This run uses the ASAP7 PDK with modified .lib files. The gates' delay, capacitance and power values were changed, so the results differ from those of the original ASAP7. The other PDK files (.lef, .gds, wire RC) are unchanged.

File: src/rtl/ula_issue.sv
// Single-issue register bank and issue controller feeding the ULA.
// IDLE -> READ -> EXEC (ALU_LAT cycles) -> WB, one instruction at a time.
module ula_issue #(
   parameter int unsigned ALU_LAT = 1
) (
   input  logic        CLOCK_27,
   input  logic        RST,
   input  logic [11:0] instr,
   input  logic        instr_valid,
   output logic        instr_ready,
   output logic [2:0]  alu_op,
   output logic [2:0]  alu_a,
   output logic [2:0]  alu_b,
   input  logic [3:0]  alu_result,
   output logic        done,
   output logic        ovf,
   output logic        dz,
   input  logic [2:0]  dbg_sel,
   output logic [2:0]  dbg_data
);

   localparam logic [2:0] LAT = 3'(ALU_LAT);
   localparam logic [2:0] OP_DIV = 3'd3;
   localparam logic [2:0] OP_LDI = 3'd7;

   typedef enum logic [1:0] {
      S_IDLE,
      S_READ,
      S_EXEC,
      S_WB
   } state_t;

   state_t      r_state;
   logic [11:0] r_instr;
   logic [2:0]  r_regs [8];
   logic [2:0]  r_cnt;
   logic [2:0]  r_alu_op;
   logic [2:0]  r_alu_a;
   logic [2:0]  r_alu_b;
   logic        r_done;
   logic        r_ovf;
   logic        r_dz;

   logic [2:0]  w_op;
   logic [2:0]  w_rd;
   logic [2:0]  w_ra;
   logic [2:0]  w_rb;
   logic        w_div0;
   logic [3:0]  w_wb;

   assign w_op = r_instr[11:9];
   assign w_rd = r_instr[8:6];
   assign w_ra = r_instr[5:3];
   assign w_rb = r_instr[2:0];

   // Divisor is the registered operand B, i.e. reg[rb] as read.
   assign w_div0 = (w_op == OP_DIV) && (r_alu_b == 3'd0);

   always_comb begin
      w_wb = alu_result;
      if (w_op == OP_LDI)
         w_wb = {1'b0, w_ra};
      else if (w_div0)
         w_wb = 4'b0111;
   end

   always_ff @(posedge CLOCK_27 or posedge RST) begin
      if (RST) begin
         r_state  <= S_IDLE;
         r_instr  <= '0;
         r_cnt    <= '0;
         r_alu_op <= '0;
         r_alu_a  <= '0;
         r_alu_b  <= '0;
         r_done   <= 1'b0;
         r_ovf    <= 1'b0;
         r_dz     <= 1'b0;
         for (int i = 0; i < 8; i++)
            r_regs[i] <= '0;
      end else begin
         r_done <= 1'b0;
         unique case (r_state)
            S_IDLE: begin
               if (instr_valid) begin
                  r_instr <= instr;
                  r_state <= S_READ;
               end
            end
            S_READ: begin
               r_alu_op <= w_op;
               r_alu_a  <= r_regs[w_ra];
               r_alu_b  <= r_regs[w_rb];
               r_cnt    <= LAT;
               r_state  <= S_EXEC;
            end
            S_EXEC: begin
               if (r_cnt <= 3'd1)
                  r_state <= S_WB;
               else
                  r_cnt <= r_cnt - 3'd1;
            end
            S_WB: begin
               r_regs[w_rd] <= w_wb[2:0];
               r_ovf        <= w_wb[3];
               r_dz         <= w_div0;
               r_done       <= 1'b1;
               r_state      <= S_IDLE;
            end
         endcase
      end
   end

   assign instr_ready = (r_state == S_IDLE);
   assign alu_op      = r_alu_op;
   assign alu_a       = r_alu_a;
   assign alu_b       = r_alu_b;
   assign done        = r_done;
   assign ovf         = r_ovf;
   assign dz          = r_dz;
   assign dbg_data    = r_regs[dbg_sel];

endmodule

File: config.mk
export PLATFORM = asap7
export DESIGN_NAME = ula_issue
export DESIGN_NICKNAME = d
export VERILOG_FILES = /design/src/rtl/ula_issue.sv
export SDC_FILE = /design/constraint.sdc
export NUM_CORES = 1
export LEC_CHECK = 0
export BUFFER_PORTS_ARGS = -buffer_cell BUFx2_ASAP7_75t_R
export CAP_MARGIN = 30
export CORE_UTILIZATION = 35
export CORNER = TC
export DETAILED_ROUTE_END_ITERATION = 8
export GPL_ROUTABILITY_DRIVEN = 0
export GPL_TIMING_DRIVEN = 0
export PLACE_DENSITY = 0.6
export SYNTH_ARGS = -nofsm -noshare
export SYNTH_HDL_FRONTEND = slang
export SYNTH_SLANG_ARGS = --single-unit
export TC_NLDM_LIB_FILES = /design/modified/asap7sc7p5t_AO_RVT_TT_nldm_211120.lib /design/modified/asap7sc7p5t_INVBUF_RVT_TT_nldm_220122.lib /design/modified/asap7sc7p5t_OA_RVT_TT_nldm_211120.lib /design/modified/asap7sc7p5t_SIMPLE_RVT_TT_nldm_211120.lib /design/modified/asap7sc7p5t_SEQ_RVT_TT_nldm_220123.lib
export TNS_END_PERCENT = 5
File: constraint.sdc
# times in ps, capacitances in fF
create_clock -name CLOCK_27 -period 300 [get_ports CLOCK_27]
set_clock_uncertainty 15 [all_clocks]
set_input_delay 15 -clock CLOCK_27 [delete_from_list [all_inputs] [get_ports CLOCK_27]]
set_output_delay 15 -clock CLOCK_27 [all_outputs]
set_load 5 [all_outputs]
File: asap7_excerpts/config.mk
# Some lines of asap7/config.mk
# The design's config.mk overrides what is set with ?=.
export DONT_USE_CELLS          = *x1p*_ASAP7* *xp*_ASAP7*
export DONT_USE_CELLS          += SDF* ICG*
export MIN_ROUTING_LAYER       ?= M2
export MIN_CLK_ROUTING_LAYER   ?= M4
export MAX_ROUTING_LAYER       ?= M7
File: asap7_excerpts/tech.lef
# Some lines of asap7/lef/asap7_tech_1x_201209.lef
LAYER M1
  TYPE ROUTING ;
  DIRECTION VERTICAL ;
  PITCH 0.036 ;
  WIDTH 0.018 ;
END M1
LAYER M2
  TYPE ROUTING ;
  DIRECTION HORIZONTAL ;
  WIDTH 0.018 ;
  PITCH 0.045 0.036 ;
END M2
LAYER M3
  TYPE ROUTING ;
  DIRECTION VERTICAL ;
  PITCH 0.036 ;
  WIDTH 0.018 ;
END M3
LAYER M4
  TYPE ROUTING ;
  DIRECTION HORIZONTAL ;
  PITCH 0.048 ;
  WIDTH 0.024 ;
END M4
LAYER M5
  TYPE ROUTING ;
  DIRECTION VERTICAL ;
  PITCH 0.048 ;
  WIDTH 0.024 ;
END M5
LAYER M6
  TYPE ROUTING ;
  DIRECTION HORIZONTAL ;
  PITCH 0.064 ;
  WIDTH 0.032 ;
END M6
LAYER M7
  TYPE ROUTING ;
  DIRECTION VERTICAL ;
  PITCH 0.064 ;
  WIDTH 0.032 ;
  TYPE ROUTING ;
  DIRECTION VERTICAL ;
END M7
# Some lines of asap7/lef/asap7sc7p5t_28_R_1x_220121a.lef
SITE asap7sc7p5t
  CLASS CORE ;
  SIZE 0.054 BY 0.270 ;
END asap7sc7p5t
File: asap7_excerpts/setRC.tcl
# Some lines of asap7/setRC.tcl
# kohm/um and fF/um, for estimates until the routed wires are extracted.
set_layer_rc -layer M2 -resistance 4.62311E-02 -capacitance 1.84542E-01
set_layer_rc -layer M3 -resistance 3.63251E-02 -capacitance 1.53955E-01
set_layer_rc -layer M4 -resistance 2.03083E-02 -capacitance 1.89434E-01
set_layer_rc -layer M5 -resistance 1.93005E-02 -capacitance 1.71593E-01
set_layer_rc -layer M6 -resistance 1.18619E-02 -capacitance 1.76146E-01
set_layer_rc -layer M7 -resistance 1.25311E-02 -capacitance 1.47030E-01
set_wire_rc -signal -resistance 3.23151E-02 -capacitance 1.73323E-01
set_wire_rc -clock -resistance 5.13971E-02 -capacitance 1.44549E-01
File: asap7_excerpts/modified/cells.lib
/* Modified .lib (not the original ASAP7 values) */
/* Excerpt of the modified library that the flow read. It holds, for a selection of cell families,
   the type with the most instances after synthesis of the first run. Some cells of the worst setup
   path after synthesis of the first run are included. Delay tables are given for some arcs of that
   path, cut to the rows and columns near its slews and loads. The other tables are samples, cut to
   their first index points. All files have the units and conditions of the first. Everything else
   is left out. */
/* /design/modified/asap7sc7p5t_AO_RVT_TT_nldm_211120.lib (modified) */
library (asap7sc7p5t_AO_RVT_TT_nldm_211120) {
  delay_model : table_lookup;
  capacitive_load_unit (1,ff);
  leakage_power_unit : "1pW";
  time_unit : "1ps";
  voltage_unit : "1V";
  nom_voltage : 0.7;
  lu_table_template (delay_template_7x7_x1) {
    variable_1 : input_net_transition;
    variable_2 : total_output_net_capacitance;
  }
  power_lut_template (power_template_7x7_x1) {
    variable_1 : input_transition_time;
    variable_2 : total_output_net_capacitance;
  }
  cell (AO21x1_ASAP7_75t_R) {
    area : 0.08748;
    leakage_power () {
      value : 78.8665;
    }
    pin (Y) {
      direction : output;
      function : "(A1 * A2) + (B)";
      internal_power () {
        related_pin : "B";
        when : "(!A1 * !A2)";
        rise_power (power_template_7x7_x1) {
          index_1 ("5, 10, 20");
          index_2 ("0.72, 1.44, 2.88");
          values ( \
            "0.082879, 0.0862033, 0.0889249", \
            "0.0794678, 0.0826043, 0.085426", \
            "0.0761255, 0.078769, 0.0823296" \
          );
        }
      }
    }
    pin (A1) {
      direction : input;
      capacitance : 0.633868;
    }
    pin (A2) {
      direction : input;
      capacitance : 0.649823;
    }
    pin (B) {
      direction : input;
      capacitance : 0.65064;
    }
  }
  cell (AO21x2_ASAP7_75t_R) {
    area : 0.10206;
    pin (Y) {
      direction : output;
      function : "(A1 * A2) + (B)";
      timing () {
        related_pin : "A2";
        timing_sense : positive_unate;
        timing_type : combinational;
        cell_rise (delay_template_7x7_x1) {
          index_1 ("20, 40, 80");
          index_2 ("1.44, 2.88");
          values ( \
            "33.581, 38.5957", \
            "40.8098, 45.8182", \
            "50.32, 55.4183" \
          );
        }
      }
    }
    pin (A1) {
      direction : input;
      capacitance : 0.634226;
    }
    pin (A2) {
      direction : input;
      capacitance : 0.651852;
    }
    pin (B) {
      direction : input;
      capacitance : 0.652588;
    }
  }
}
/* /design/modified/asap7sc7p5t_INVBUF_RVT_TT_nldm_220122.lib (modified) */
library (asap7sc7p5t_INVBUF_RVT_TT_nldm_211120) {
  lu_table_template (delay_template_7x7_x1) {
    variable_1 : input_net_transition;
    variable_2 : total_output_net_capacitance;
  }
  cell (BUFx12f_ASAP7_75t_R) {
    area : 0.26244;
    pin (Y) {
      direction : output;
      function : "A";
      timing () {
        related_pin : "A";
        timing_sense : positive_unate;
        timing_type : combinational;
        cell_fall (delay_template_7x7_x1) {
          index_1 ("5, 10");
          index_2 ("5.76, 11.52");
          values ( \
            "14.6278, 16.7522", \
            "16.3093, 18.4395" \
          );
        }
      }
    }
    pin (A) {
      direction : input;
      capacitance : 1.94459;
    }
  }
  cell (BUFx2_ASAP7_75t_R) {
    area : 0.0729;
    leakage_power () {
      value : 132.333;
    }
    pin (Y) {
      direction : output;
      function : "A";
    }
    pin (A) {
      direction : input;
      capacitance : 0.443452;
    }
  }
  cell (BUFx6f_ASAP7_75t_R) {
    area : 0.1458;
    pin (Y) {
      direction : output;
      function : "A";
      timing () {
        related_pin : "A";
        timing_sense : positive_unate;
        timing_type : combinational;
        cell_fall (delay_template_7x7_x1) {
          index_1 ("20, 40");
          index_2 ("2.88, 5.76, 11.52");
          values ( \
            "19.1344, 21.131, 24.522", \
            "24.5463, 26.6421, 30.1509" \
          );
        }
      }
    }
    pin (A) {
      direction : input;
      capacitance : 0.998382;
    }
  }
  cell (INVx1_ASAP7_75t_R) {
    area : 0.04374;
    leakage_power () {
      value : 43.9966;
    }
    pin (Y) {
      direction : output;
      function : "!A";
    }
    pin (A) {
      direction : input;
      capacitance : 0.743914;
    }
  }
  cell (INVx8_ASAP7_75t_R) {
    area : 0.1458;
    pin (Y) {
      direction : output;
      function : "!A";
      timing () {
        related_pin : "A";
        timing_sense : negative_unate;
        timing_type : combinational;
        cell_rise (delay_template_7x7_x1) {
          index_1 ("10, 20");
          index_2 ("5.76, 11.52");
          values ( \
            "10.5585, 14.1931", \
            "13.8921, 18.5917" \
          );
        }
      }
    }
    pin (A) {
      direction : input;
      capacitance : 5.53268;
    }
  }
}
/* /design/modified/asap7sc7p5t_OA_RVT_TT_nldm_211120.lib (modified) */
library (asap7sc7p5t_OA_RVT_TT_nldm_211120) {
  lu_table_template (delay_template_7x7_x1) {
    variable_1 : input_net_transition;
    variable_2 : total_output_net_capacitance;
  }
  cell (OA21x2_ASAP7_75t_R) {
    area : 0.10206;
    leakage_power () {
      value : 222.278;
    }
    pin (Y) {
      direction : output;
      function : "(A1 * B) + (A2 * B)";
      timing () {
        related_pin : "A1";
        timing_sense : positive_unate;
        timing_type : combinational;
        cell_rise (delay_template_7x7_x1) {
          index_1 ("5, 10");
          index_2 ("1.44, 2.88");
          values ( \
            "19.7728, 23.2299", \
            "21.1985, 24.6533" \
          );
        }
      }
    }
    pin (A1) {
      direction : input;
      capacitance : 0.477028;
    }
    pin (A2) {
      direction : input;
      capacitance : 0.503006;
    }
    pin (B) {
      direction : input;
      capacitance : 0.492482;
    }
  }
}
/* /design/modified/asap7sc7p5t_SIMPLE_RVT_TT_nldm_211120.lib (modified) */
library (asap7sc7p5t_SIMPLE_RVT_TT_nldm_211120) {
  lu_table_template (delay_template_7x7_x1) {
    variable_1 : input_net_transition;
    variable_2 : total_output_net_capacitance;
  }
  power_lut_template (power_template_7x7_x1) {
    variable_1 : input_transition_time;
    variable_2 : total_output_net_capacitance;
  }
  cell (AND2x2_ASAP7_75t_R) {
    area : 0.08748;
    leakage_power () {
      value : 130.314;
    }
    pin (Y) {
      direction : output;
      function : "(A * B)";
    }
    pin (A) {
      direction : input;
      capacitance : 0.502659;
    }
    pin (B) {
      direction : input;
      capacitance : 0.547375;
    }
  }
  cell (AND4x2_ASAP7_75t_R) {
    area : 0.11664;
    pin (Y) {
      direction : output;
      function : "(A * B * C * D)";
      timing () {
        related_pin : "D";
        timing_sense : positive_unate;
        timing_type : combinational;
        cell_rise (delay_template_7x7_x1) {
          index_1 ("5, 10");
          index_2 ("1.44, 2.88, 5.76, 11.52");
          values ( \
            "50.1907, 56.8092, 67.5391, 85.8263", \
            "51.5162, 58.1371, 68.8696, 87.15" \
          );
        }
      }
    }
    pin (A) {
      direction : input;
      capacitance : 0.617866;
    }
    pin (B) {
      direction : input;
      capacitance : 0.573201;
    }
    pin (C) {
      direction : input;
      capacitance : 0.57063;
    }
    pin (D) {
      direction : input;
      capacitance : 0.588449;
    }
  }
  cell (NAND2x1_ASAP7_75t_R) {
    area : 0.08748;
    leakage_power () {
      value : 114.044;
    }
    pin (Y) {
      direction : output;
      function : "(!A) + (!B)";
      timing () {
        related_pin : "A";
        timing_sense : negative_unate;
        timing_type : combinational;
        cell_rise (delay_template_7x7_x1) {
          index_1 ("5, 10");
          index_2 ("0.72, 1.44, 2.88");
          values ( \
            "9.54693, 12.274, 17.593", \
            "11.1251, 13.9417, 19.2429" \
          );
        }
      }
      internal_power () {
        related_pin : "B";
        rise_power (power_template_7x7_x1) {
          index_1 ("5, 10");
          index_2 ("0.72, 1.44, 2.88");
          values ( \
            "0.158994, 0.165319, 0.170441", \
            "0.152739, 0.157694, 0.163426" \
          );
        }
      }
    }
    pin (A) {
      direction : input;
      capacitance : 1.109;
    }
    pin (B) {
      direction : input;
      capacitance : 1.10917;
    }
  }
  cell (NOR2x1_ASAP7_75t_R) {
    area : 0.08748;
    leakage_power () {
      value : 65.6502;
    }
    pin (Y) {
      direction : output;
      function : "(!A * !B)";
      timing () {
        related_pin : "A";
        timing_sense : negative_unate;
        timing_type : combinational;
        cell_rise (delay_template_7x7_x1) {
          index_1 ("5, 10");
          index_2 ("0.72, 1.44");
          values ( \
            "9.49606, 12.3667", \
            "11.0345, 13.9278" \
          );
        }
      }
    }
    pin (A) {
      direction : input;
      capacitance : 0.951292;
    }
    pin (B) {
      direction : input;
      capacitance : 0.966321;
    }
  }
  cell (OR2x2_ASAP7_75t_R) {
    area : 0.08748;
    pin (Y) {
      direction : output;
      function : "(A) + (B)";
      timing () {
        related_pin : "B";
        timing_sense : positive_unate;
        timing_type : combinational;
        cell_fall (delay_template_7x7_x1) {
          index_1 ("5, 10, 20");
          index_2 ("1.44, 2.88");
          values ( \
            "16.6003, 19.1115", \
            "17.5921, 20.0914", \
            "19.9448, 22.4447" \
          );
        }
      }
    }
    pin (A) {
      direction : input;
      capacitance : 0.582725;
    }
    pin (B) {
      direction : input;
      capacitance : 0.598879;
    }
  }
  cell (OR4x1_ASAP7_75t_R) {
    area : 0.10206;
    leakage_power () {
      value : 72.8381;
    }
    pin (Y) {
      direction : output;
      function : "(A) + (B) + (C) + (D)";
    }
    pin (A) {
      direction : input;
      capacitance : 0.685601;
    }
    pin (B) {
      direction : input;
      capacitance : 0.634633;
    }
    pin (C) {
      direction : input;
      capacitance : 0.629944;
    }
    pin (D) {
      direction : input;
      capacitance : 0.652317;
    }
  }
  cell (TIEHIx1_ASAP7_75t_R) {
    area : 0.04374;
    leakage_power () {
      value : 1.08727;
    }
    pin (H) {
      direction : output;
      function : "1";
    }
  }
  cell (XOR2x2_ASAP7_75t_R) {
    area : 0.16038;
    leakage_power () {
      value : 198.615;
    }
    pin (Y) {
      direction : output;
      function : "(A * !B) + (!A * B)";
      timing () {
        related_pin : "A";
        timing_sense : positive_unate;
        timing_type : combinational;
        when : "!B";
        cell_rise (delay_template_7x7_x1) {
          index_1 ("5, 10, 20");
          index_2 ("1.44, 2.88, 5.76");
          values ( \
            "19.9337, 23.3144, 29.1083", \
            "20.9776, 24.3559, 30.1497", \
            "22.9131, 26.2757, 32.0493" \
          );
        }
      }
    }
    pin (A) {
      direction : input;
      capacitance : 0.893212;
    }
    pin (B) {
      direction : input;
      capacitance : 0.94287;
    }
  }
}
/* /design/modified/asap7sc7p5t_SEQ_RVT_TT_nldm_220123.lib (modified) */
library (asap7sc7p5t_SEQ_RVT_TT_nldm_220123) {
  lu_table_template (delay_template_7x7) {
    variable_1 : input_net_transition;
    variable_2 : total_output_net_capacitance;
  }
  power_lut_template (passive_power_template_7x1) {
    variable_1 : input_transition_time;
  }
  cell (DFFASRHQNx1_ASAP7_75t_R) {
    area : 0.37908;
    leakage_power () {
      value : 352.037;
    }
    pin (QN) {
      direction : output;
      function : "IQN";
      timing () {
        related_pin : "CLK";
        timing_sense : non_unate;
        timing_type : rising_edge;
        cell_fall (delay_template_7x7) {
          index_1 ("5, 10");
          index_2 ("0.72, 1.44");
          values ( \
            "46.5615, 51.7384", \
            "48.0847, 53.2735" \
          );
        }
      }
    }
    pin (CLK) {
      direction : input;
      capacitance : 0.499931;
      internal_power () {
        when : "(!D * !RESETN * !SETN * !QN)";
        rise_power (passive_power_template_7x1) {
          index_1 ("5, 10, 20");
          values ( \
            "0.253663, 0.250903, 0.246267" \
          );
        }
      }
    }
    pin (D) {
      direction : input;
      capacitance : 0.606613;
    }
    pin (RESETN) {
      direction : input;
      capacitance : 0.798973;
    }
    pin (SETN) {
      direction : input;
      capacitance : 1.16581;
    }
    ff (IQN,IQNN) {
      clear : "!SETN";
      clocked_on : "CLK";
      next_state : "!D";
      preset : "!RESETN";
    }
  }
}
Results with the modified .lib:
The excerpt's cells in the synthesized netlist of the first run
- cells by type (cell ; count ; area of all instances (µm²)):
    DFFASRHQNx1 ; 53 ; 20.091
    AO21x1 ; 53 ; 4.636
    NAND2x1 ; 48 ; 4.199
    INVx1 ; 46 ; 2.012
    OA21x2 ; 40 ; 4.082
    BUFx2 ; 33 ; 2.406
    NOR2x1 ; 22 ; 1.925
    OR4x1 ; 10 ; 1.021
    AND2x2 ; 7 ; 0.612
    AO21x2 ; 3 ; 0.306
    BUFx6f ; 2 ; 0.292
    BUFx12f ; 1 ; 0.262
    XOR2x2 ; 1 ; 0.160
    INVx8 ; 1 ; 0.146
    AND4x2 ; 1 ; 0.117
    OR2x2 ; 1 ; 0.087
    TIEHIx1 ; 1 ; 0.044
    types not in the excerpt (8) ; 48 ; 5.876
    total ; 371 ; 48.274

Cell delays on the worst setup path before layout of the first run
OpenSTA, ideal clock, no wires.
- path type: reg2reg
- clock arrival at the launching flip-flop: 0.0 ps
- arcs (cell ; timing arc ; edge in and out ; input slew (ps) ; fanout ; output load (fF) ; arc delay (ps)):
    DFFASRHQNx1 ; CLK->QN ; rise->fall ; 0.0 ; 1 ; 1.00 ; 47.0
    BUFx6f ; A->Y ; fall->fall ; 21.1 ; 10 ; 6.35 ; 21.8
    OR2x2 ; B->Y ; fall->fall ; 10.9 ; 1 ; 1.94 ; 18.7
    BUFx12f ; A->Y ; fall->fall ; 9.4 ; 10 ; 11.39 ; 18.2
    INVx8 ; A->Y ; fall->rise ; 10.9 ; 4 ; 2.34 ; 8.7
    AND4x2 ; D->Y ; rise->rise ; 7.6 ; 6 ; 4.84 ; 64.8
    AO21x2 ; A2->Y ; rise->rise ; 45.1 ; 1 ; 0.61 ; 39.1
- arrival: 218.2 ps
- required time: 265.7 ps
- slack: 47.4 ps

Results with the modified .lib:
==> flow_metrics.py, run 1 <==
metrics = {
    "outcome": {
        "status": "finished clean",
    },
    "critical_path": {
        "ff2ff_path_depth": 7,
        "cp_data_required_time_ps": 270,
        "path_class": "reg -> out",
        "reg2reg_to": "r_regs[10]",
        "path_max_fanout": 3,
        "end_kind": "output port",
        "rr_startpoint": "r_state[1]",
        "crit_start": "r_regs[0]",
        "startpoint_type": "flip-flop",
        "arrival_ps": 258,
        "ff2ff_setup_slack_ps": 25,
        "crit_end": "dbg_data[0]",
    },
    "final_layout": {
        "num-nets-final": 531,
        "fin_area_um2": 60.01,
        "fillers": 708,
        "drive_gt1_share_pct": 41.06,
        "area_delta_synth_final_pct": 24.31,
        "regArea_um2": 20.09,
        "layout_common_cells": "BUFx2 (110), AO21x1 (53), DFFASRHQNx1 (53), TIEHIx1 (53), NAND2x1 (48)",
        "final_common_cell": "BUFx2",
        "multi_input_area_um2": 23.02,
        "n_antenna_cell": 0,
    },
    "pwr": {
        "pwr_density_cell_nw_per_um2": 23580,
        "p_sw_mw": 0.5874,
        "switching_share_pct": 41.52,
        "seq_power_share_pct": 28.0,
        "internal-power_mw": 0.8273,
        "pwr-share-clk_pct": 7.3,
        "power_mw": 1.415,
        "comb_power_share_pct": 64.7,
        "ir_drop_mv": 7.348,
        "p_leak_nw": 42.47,
    },
    "timing": {
        "period_minus_slack_ps": 287.5,
        "fin_setup_tns_ps": 0,
        "final_max_slew_viol_count": 0,
        "hold_violations": 0,
        "max_freq_ghz": 3.478,
        "period_share_pct": 95.85,
        "rsz0062_at_grt": "no",
        "worst_slack_ps": 12.45,
        "slew-limit-headroom_pct": 75.32,
        "worst_pin_slew_ps": 78.97,
        "setup_viol": 0,
    },
    "synthesis": {
        "yosysTopAreaCell": "DFFASRHQNx1",
        "ys_warn_count": 1,
        "syn-cell-area_um2": 48.27,
        "syn-instance-count": 371,
        "seq_area_frac_synth_pct": 41.62,
        "synth.avg_cell_area_um2": 0.1301,
        "synth_cell_type_count": 25,
        "synth_top_area_share_pct": 41.62,
        "synth.area.top_cells": "DFFASRHQNx1 (42%), AO21x1 (9.6%), NAND2x1 (8.7%)",
        "ys_seq_elements": 53,
    },
    "floorplanning": {
        "core-area_um2": 136.0,
        "dieArea_um2": 188.9,
        "rows": 43,
        "die_x_um": 13.74,
        "die_h_um": 13.74,
        "start_util_pct": 35.48,
        "io_pins": 38,
    },
    "place": {
        "io_buffers": 35,
        "hpwl_um": 795.3,
        "preCtsSetupSlack_ps": 31.64,
        "place_area_um2": 56.26,
    },
    "clocking": {
        "clockBufferDepth": 2,
        "insertion_delay_ps": 54,
        "path_clk_slew_ps": 27,
        "cts_tree": "done",
        "cts-root-buf": "BUFx4",
        "htree_levels": 2,
        "cts.sinks": 53,
        "cts_buffers": 5,
        "post-cts-setup-buffer-count": 0,
    },
    "grt": {
        "grt_pass1_wl_mm": 1.720,
        "grt_pass1_vias": 3458,
        "grtUsageTotal_pct": 7.113,
        "grt_max_degree": 24,
        "grt_overflow": 0,
    },
    "drt": {
        "wl_per_cell_um": 1.783,
        "antenna_left": 0,
        "routed_wl_mm": 1.061,
        "route.detailed.drc": 0,
        "wl_m2_um": 422,
        "wl_m3_um": 530,
        "drtIter0Drc": 127,
        "dr.pass1.iters": 4,
        "avgViaCountPerCell": 6.208,
        "routed-via-count": 3694,
        "dr_wl_m4_um": 73,
    },
    "job": {
        "cap_violations": 0,
    },
    "worst_hold_path": {
        "hold_path.class": "in -> reg",
    },
}
-- area by class of cell --
| cell class | count | area share, % |
|---|---|---|
| Buffer | 36 | 4.932 |
| Clock buffer | 6 | 0.9961 |
| Clock inverter | 1 | 0.1458 |
| Inverter | 47 | 3.620 |
| Multi-Input combinational cell | 234 | 38.36 |
| Sequential cell | 53 | 33.48 |
| Tap cell | 86 | 4.179 |
| Tie cell | 53 | 3.863 |
| Timing Repair Buffer | 79 | 10.42 |
-- per-layer routing --
layer	track usage, %	vias up	part of all wire, %
M1	-	1450	-
M2	16.30	2042	40
M3	14.38	170	50
M4	1.915	32	6.9
M5	2.086	0	3.3
M6	0	0	0
M7	0	-	0
-- synthesized netlist by cell type, drive strengths merged --
| master | instances |
|---|---|
| NOR2 | 22 |
| OA31 | 6 |
| OR4 | 10 |
| INV | 47 |
| AOI21 | 1 |
| NAND2 | 48 |
| OA21 | 40 |
| OR3 | 7 |
| DFFASRHQN | 53 |
| OA211 | 26 |
| AND3 | 5 |
| OAI21 | 1 |
| AND2 | 7 |
| XOR2 | 1 |
| AND4 | 2 |
| AO21 | 56 |
| OR2 | 1 |
| BUF | 36 |
| TIEHI | 1 |
| OAI22 | 1 |
-- through the flow --
step           instances  hold WS [ps]  utilization [%]
2_1_floorplan        423         10.57                -
3_3_place_gp         544         25.39            40.87
3_5_place_dp         546         23.16            41.36
4_1_cts              595         2.675            44.11
5_1_grt              595         2.283            44.11
6_report             595         4.990            44.11
-- state kept, by name, summed over array words and instances, names as in the netlist --
name	flops
r_cnt	3
ovf	1
r_regs	24
alu_a	3
dz	1
alu_b	3
done	1
alu_op	3
r_instr	12
r_state	2
-- what timing repair did --
item                      4_1_cts  5_1_grt
hold buffers                   42        0
resized for setup               0        0
hold endpoints to repair       24        0
-- worst max-delay path: stages, from the launching register on --
cell and delay [ps]:
DFFASRHQNx1 61, INVx1 26, AO21x1 38, AO21x1 31
OA21x2 23, BUFx2 24
-- cell families (layout without fill, tap and decap cells) --
logic type / Yosys count / after routing / synth area share (%)
and+or+nand+nor: 102 / 102 / 18.88
DFF: 53 / 53 / 41.62
AOI/OAI and AO/OA: 131 / 131 / 28.48
xor gates and xnor gates: 1 / 1 / 0.3322
other: 1 / 53 / 0.09061
buffers and inverters: 83 / 169 / 10.60
-- power groups by stage --
stage / registers (mW) / logic [mW] / clock network (mW)
2_1_floorplan: 0.397 / 0.762 / 0
3_3_place_gp: 0.403 / 0.872 / 0
3_5_place_dp: 0.403 / 0.879 / 0
4_1_cts: 0.397 / 0.914 / 0.106
5_1_grt: 0.403 / 0.958 / 0.113
6_report: 0.396 / 0.915 / 0.103
-- how the worst min path moves through the flow --
stage / from / endpoint / slack [ps] / depth (start not counted)
after floorplan: instr[10] / r_instr[10] / 11 / 1
after global placement: instr[10] / r_instr[10] / 25 / 2
after detailed placement: RST / r_cnt[1] / 23 / 2
after CTS: alu_result[3] / ovf / 3 / 4
after global routing: alu_result[3] / ovf / 2 / 4
final: alu_result[3] / ovf / 5 / 4
Power figures use the tool's default switching activity.
==> run 2: changes to the inputs <==
--- a/config.mk
+++ b/config.mk
@@ -5,6 +5,7 @@
 export SDC_FILE = /design/constraint.sdc
 export NUM_CORES = 1
 export LEC_CHECK = 0
+export ABC_AREA = 1
 export BUFFER_PORTS_ARGS = -buffer_cell BUFx2_ASAP7_75t_R
 export CAP_MARGIN = 30
 export CORE_UTILIZATION = 35
Results with the modified .lib:
==> run 2 against run 1 <==
Non-clock buffer count unchanged. Power increased by 4.6%. Wire length is 5.2% higher. Largest cell class unchanged. Sequential share of layout area down 3.1 points. Synthesized area increased by 11%. Cell area grew 10%. Combinational power grew 6.0%. Critical path depth increased by 1. Synthesized cell count rose by 17%. Global-route usage is 0.15 points lower. Core utilization shrank 0.13 points.
==> flow_metrics.py, run 2 <==
metrics = {
    "drt": {
        "routed-via-count": 3837,
        "avgViaCountPerCell": 5.787,
        "topRoutingLayerUsed": "M5",
        "wl_m2_um": 455,
        "drtIter0Drc": 63,
        "dr_wl_m4_um": 66,
        "route.detailed.drc": 0,
        "antenna_left": 0,
        "dr.pass1.iters": 3,
        "routed_wl_mm": 1.116,
        "wl_per_cell_um": 1.683,
        "wl_m3_um": 555,
    },
    "grt": {
        "grtUsageTotal_pct": 6.964,
        "grt_pass1_vias": 3655,
        "grt_pass1_wl_mm": 1.819,
        "grt_max_degree": 25,
        "grt_overflow": 0,
    },
    "critical_path": {
        "cp_top_family": "buffers and inverters",
        "end_kind": "output port",
        "path_class": "reg -> out",
        "path_max_fanout": 4,
        "path_buf_inv": 2,
        "path_cells": "INVx1 > NOR2x1 > NOR2x1 > OAI21x1 > NAND2x1 > BUFx2",
        "cp_slowest_cell": "DFFASRHQNx1",
        "arrival_ps": 235,
        "cp_data_required_time_ps": 270,
        "crit_top_cell": "NOR2x1",
        "cpPeakStageDelay_ps": 54,
        "startpoint_type": "flip-flop",
    },
    "clocking": {
        "clockBufferDepth": 2,
        "post_cts_resized": 0,
        "post-cts-setup-buffer-count": 0,
        "cts_buffers": 5,
        "postCtsHoldBufs": 43,
        "cts.sinks": 53,
        "htree_levels": 2,
        "insertion_delay_ps": 55,
        "cts-root-buf": "BUFx4",
        "cts_tree": "done",
        "path_clk_slew_ps": 29,
    },
    "timing": {
        "hold_violations": 0,
        "final_max_slew_viol_count": 0,
        "rsz0062_at_grt": "no",
        "setup_viol": 0,
        "slew-limit-headroom_pct": 70.27,
        "max_freq_ghz": 3.774,
        "fin_setup_tns_ps": 0,
        "period_minus_slack_ps": 264.9,
        "worst_pin_slew_ps": 95.14,
        "period_share_pct": 88.31,
        "worst_slack_ps": 35.06,
    },
    "final_layout": {
        "final_util_pct": 43.98,
        "fillers": 799,
        "n_antenna_cell": 0,
        "final_common_cell": "OAI21x1",
        "largest_register": "r_regs",
        "regArea_um2": 20.09,
        "num-nets-final": 594,
        "largest_reg_flops": 24,
        "multi_input_area_um2": 26.70,
        "area_delta_synth_final_pct": 22.82,
        "layout_common_cells": "OAI21x1 (97), BUFx2 (93), NAND2x1 (79)",
        "reg_top3": "r_regs: 24 flops, r_instr: 12 flops",
        "drive_gt1_share_pct": 25.83,
    },
    "place": {
        "preCtsSetupSlack_ps": 59.78,
        "io_buffers": 35,
        "hpwl_um": 857.5,
    },
    "pwr": {
        "ir_drop_mv": 5.524,
        "power_mw": 1.480,
        "p_sw_mw": 0.7197,
        "pwr_density_cell_nw_per_um2": 22390,
        "seq_power_share_pct": 25.6,
        "p_leak_nw": 48.54,
        "pwr-share-clk_pct": 8.8,
        "comb_power_share_pct": 65.6,
        "internal-power_mw": 0.7600,
        "switching_share_pct": 48.64,
    },
    "floorplanning": {
        "start_util_pct": 35.81,
        "die_x_um": 14.40,
        "core-area_um2": 150.2,
        "io_pins": 38,
        "dieArea_um2": 207.3,
        "die_h_um": 14.40,
        "rows": 45,
    },
    "synthesis": {
        "synth.avg_cell_area_um2": 0.1242,
        "yosysTopAreaCell": "DFFASRHQNx1",
        "synth.cells.most_frequent": "OAI21x1 (97), NAND2x1 (79), INVx1 (73)",
        "synth_cell_type_count": 22,
        "yosysMostFrequentCell": "OAI21x1",
        "synth_ff_type": "DFFASRHQNx1",
        "synth.area.top_cells": "DFFASRHQNx1 (37%), OAI21x1 (21%), NAND2x1 (13%)",
        "synth-async-reset-ratio_pct": 100.0,
        "seq_area_frac_synth_pct": 37.34,
        "syn-cell-area_um2": 53.80,
        "ys_warn_count": 1,
        "synth_top_area_share_pct": 37.34,
        "syn-instance-count": 433,
        "ys_seq_elements": 53,
    },
    "outcome": {
        "status": "finished clean",
    },
    "job": {
        "cap_violations": 0,
    },
    "worst_hold_path": {
        "hold_path.class": "in -> reg",
    },
}
## run 2: changes by cell type after synthesis, moves of 25 or more
cell	before	now
OA21x2	40	14
INVx1	46	73
NOR2x1	22	52
OA211x2	26	1
NAND2x1	48	79
OAI21x1	1	97
AO21x1	53	3
## run 2: routing by layer
layer,up-vias,GRT usage (%)
M5,0,2.467
M7,-,0
M3,152,13.77
M6,0,0
M1,1543,-
M2,2111,16.21
M4,31,1.516
## run 2: layout make-up
| class | instances | area share (%) |
|---|---|---|
| tie | 53 | 3.508 |
| clock buffer | 7 | 1.478 |
| clock inverter | 1 | 0.08826 |
| inverter | 77 | 5.296 |
| timing repair buffer | 80 | 9.576 |
| sequential | 53 | 30.41 |
| multi-input combinational | 267 | 40.40 |
| tap | 90 | 3.972 |
| buffer | 35 | 5.274 |
## run 2: path summary, 6_finish.rpt
kind	slack, ps	cells after the start	from	end
max in group asynchronous	213	7	RST	r_regs[13]
hold / removal	2	4	instr_valid	r_state[0]
hold reg to reg	49	2	r_cnt[1]	r_cnt[1]
setup / recovery	35	6	r_regs[18]	dbg_data[0]
min in group asynchronous	9	6	RST	dz
setup reg to reg	56	5	r_state[0]	alu_a[2]
## run 2: kinds of logic after synthesis
logic type,synth area share [%]
and+or+nand+nor,24.93
buffers and inverters,12.95
AOI/OAI and AO/OA,24.39
other,0.08130
xor gates and xnor gates,0.2981
DFF,37.34
## run 2: power by group through the flow
stage / sequential, mW / combinational [mW] / clock, mW
2_1_floorplan: 0.383 / 0.804 / 0
3_3_place_gp: 0.386 / 0.926 / 0
6_report: 0.379 / 0.970 / 0.131
4_1_cts: 0.379 / 0.974 / 0.134
5_1_grt: 0.384 / 1.02 / 0.140
3_5_place_dp: 0.386 / 0.939 / 0
## run 2: through the flow
step | cell area (um2) | std cells | hold WS (ps)
detailed placement | 61.91 | 612 | 15.99
finish | 66.08 | 663 | 1.580
global route | 66.08 | 663 | 0.2935
CTS | 66.08 | 663 | 0.3855
global placement | 61.25 | 610 | 25.14
floorplan | 56.07 | 485 | 7.646
## run 2: worst reg2reg max path, delay by kind of cell, from the launching register on
kind                   cells  stage delay, ps
and+or+nand+nor            1              33
DFF                        1              70
AOI/OAI and AO/OA          2              34
buffers and inverters      2              77
==> run 3: changes to the inputs <==
--- a/config.mk
+++ b/config.mk
@@ -7,7 +7,7 @@
 export LEC_CHECK = 0
 export ABC_AREA = 1
 export BUFFER_PORTS_ARGS = -buffer_cell BUFx2_ASAP7_75t_R
-export CAP_MARGIN = 30
+export CORE_MARGIN = 1.2
 export CORE_UTILIZATION = 35
 export CORNER = TC
 export DETAILED_ROUTE_END_ITERATION = 8
Results with the modified .lib:
==> run 3 against run 2 <==
Die area up 5.6%. Cell area down 0.42%. Non-clock buffer count rose by 1. Core utilization about the same. Critical endpoint is now dbg_data[1]. Highest routed layer unchanged.
==> flow_metrics.py, run 3 (synthesis results as in run 2) <==
metrics = {
    "clocking": {
        "cts_buffers": 5,
        "post_cts_resized": 0,
        "insertion_delay_ps": 55,
        "cts.sinks": 53,
        "cts_tree": "done",
        "cts-root-buf": "BUFx4",
        "path_clk_slew_ps": 29,
        "clockBufferDepth": 2,
        "htree_levels": 2,
    },
    "drt": {
        "wl_m2_um": 435,
        "dr_wl_m4_um": 78,
        "wl_per_cell_um": 1.689,
        "routed_wl_mm": 1.120,
        "avgViaCountPerCell": 5.813,
        "antenna_left": 0,
        "drtIter0Drc": 111,
        "dr.pass1.iters": 4,
        "route.detailed.drc": 0,
        "routed-via-count": 3854,
        "wl_m3_um": 568,
    },
    "place": {
        "io_buffers": 35,
        "hpwl_um": 870.1,
    },
    "final_layout": {
        "reg_top3": "r_regs: 24 flops, r_instr: 12 flops",
        "num-nets-final": 595,
        "final_common_cell": "OAI21x1",
        "layout_common_cells": "OAI21x1 (97), BUFx2 (94), NAND2x1 (79)",
        "largest_reg_flops": 24,
        "largest_register": "r_regs",
        "drive_gt1_share_pct": 25.83,
        "n_antenna_cell": 0,
        "area_delta_synth_final_pct": 22.30,
    },
    "timing": {
        "period_minus_slack_ps": 262.1,
        "max_freq_ghz": 3.816,
        "worst_pin_slew_ps": 94.41,
        "period_share_pct": 87.36,
        "rsz0062_at_grt": "no",
        "fin_setup_tns_ps": 0,
        "setup_viol": 0,
        "slew-limit-headroom_pct": 70.50,
        "final_max_slew_viol_count": 0,
        "hold_violations": 0,
    },
    "floorplanning": {
        "die_x_um": 14.80,
        "dieArea_um2": 219.0,
        "rows": 45,
        "start_util_pct": 35.96,
        "core-area_um2": 149.6,
        "die_h_um": 14.80,
        "io_pins": 38,
    },
    "pwr": {
        "pwr_density_cell_nw_per_um2": 22040,
        "p_leak_nw": 48.04,
        "power_mw": 1.450,
        "ir_drop_mv": 4.341,
    },
    "grt": {
        "grt_pass1_wl_mm": 1.808,
        "grt_pass1_vias": 3669,
        "grt_max_degree": 24,
        "grtUsageTotal_pct": 6.722,
        "grt_overflow": 0,
    },
    "critical_path": {
        "startpoint_type": "flip-flop",
        "end_kind": "output port",
        "path_class": "reg -> out",
        "path_max_fanout": 4,
        "cp_data_required_time_ps": 270,
        "arrival_ps": 232,
    },
    "outcome": {
        "status": "finished clean",
    },
    "worst_hold_path": {
        "hold_path.class": "in -> reg",
    },
    "job": {
        "cap_violations": 0,
    },
}
## run 3: what timing repair did
action	4_1_cts	5_1_grt
setup buffers	0	0
hold buffers	44	0
endpoints found under the hold margin	27	0
## run 3: area by class of cell
class	count	area, um2
fillers	816	83.79
multi-input cells	267	26.70
flip-flops and latches	53	20.09
repair buffers	81	6.401
inverters	77	3.499
plain buffers	35	3.485
well taps	90	2.624
tie cells	53	2.318
clock buffers	5	0.5103
clock inverters	2	0.1750
## run 3: per-stage QoR
stage	instances	instance area [um2]	setup slack [ps]	util, %	hold WS, ps
CTS	663	65.80	37.65	43.99	4.470
global route	663	65.80	27.35	43.99	2.849
detailed placement	612	61.91	58.73	41.38	25.21
global placement	610	61.25	15.58	40.95	25.26
floorplan	485	56.07	80.84	-	7.646
finish	663	65.80	37.92	43.99	5.649
## run 3: critical path: stages, from the launching register on
cell	delay (ps)
DFFASRHQNx1	55
INVx1	37
NOR2x1	20
NOR2x1	15
OAI21x1	11
NAND2x1	11
BUFx2	25
## run 3: metal layers
layer / part of all wire [%] / GRT usage, % / vias to the layer above
M7: 0 / 0 / -
M6: 0 / 0 / 0
M5: 3.3 / 2.091 / 0
M4: 7.0 / 1.911 / 36
M3: 51 / 13.87 / 162
M2: 39 / 14.72 / 2112
M1: - / - / 1544
## run 3: power by group
part	switching (mW)	total (mW)	leakage [nW]	internal, mW
Combinational	0.607	0.967	35.6	0.360
Clock	0.0730	0.105	0.755	0.0316
Sequential	0.0392	0.378	11.7	0.339
Total	0.720	1.45	48.0	0.731
## run 3: worst paths after layout
kind | cells past startpoint | slack (ps) | start | endpoint
setup / recovery | 6 | 38 | r_regs[7] | dbg_data[1]
hold / removal | 6 | 6 | alu_result[3] | ovf
setup reg to reg | 5 | 56 | r_state[0] | alu_b[0]
hold reg to reg | 2 | 49 | r_cnt[1] | r_cnt[1]
max in group asynchronous | 6 | 225 | RST | r_instr[4]
min in group asynchronous | 6 | 12 | RST | alu_op[1]
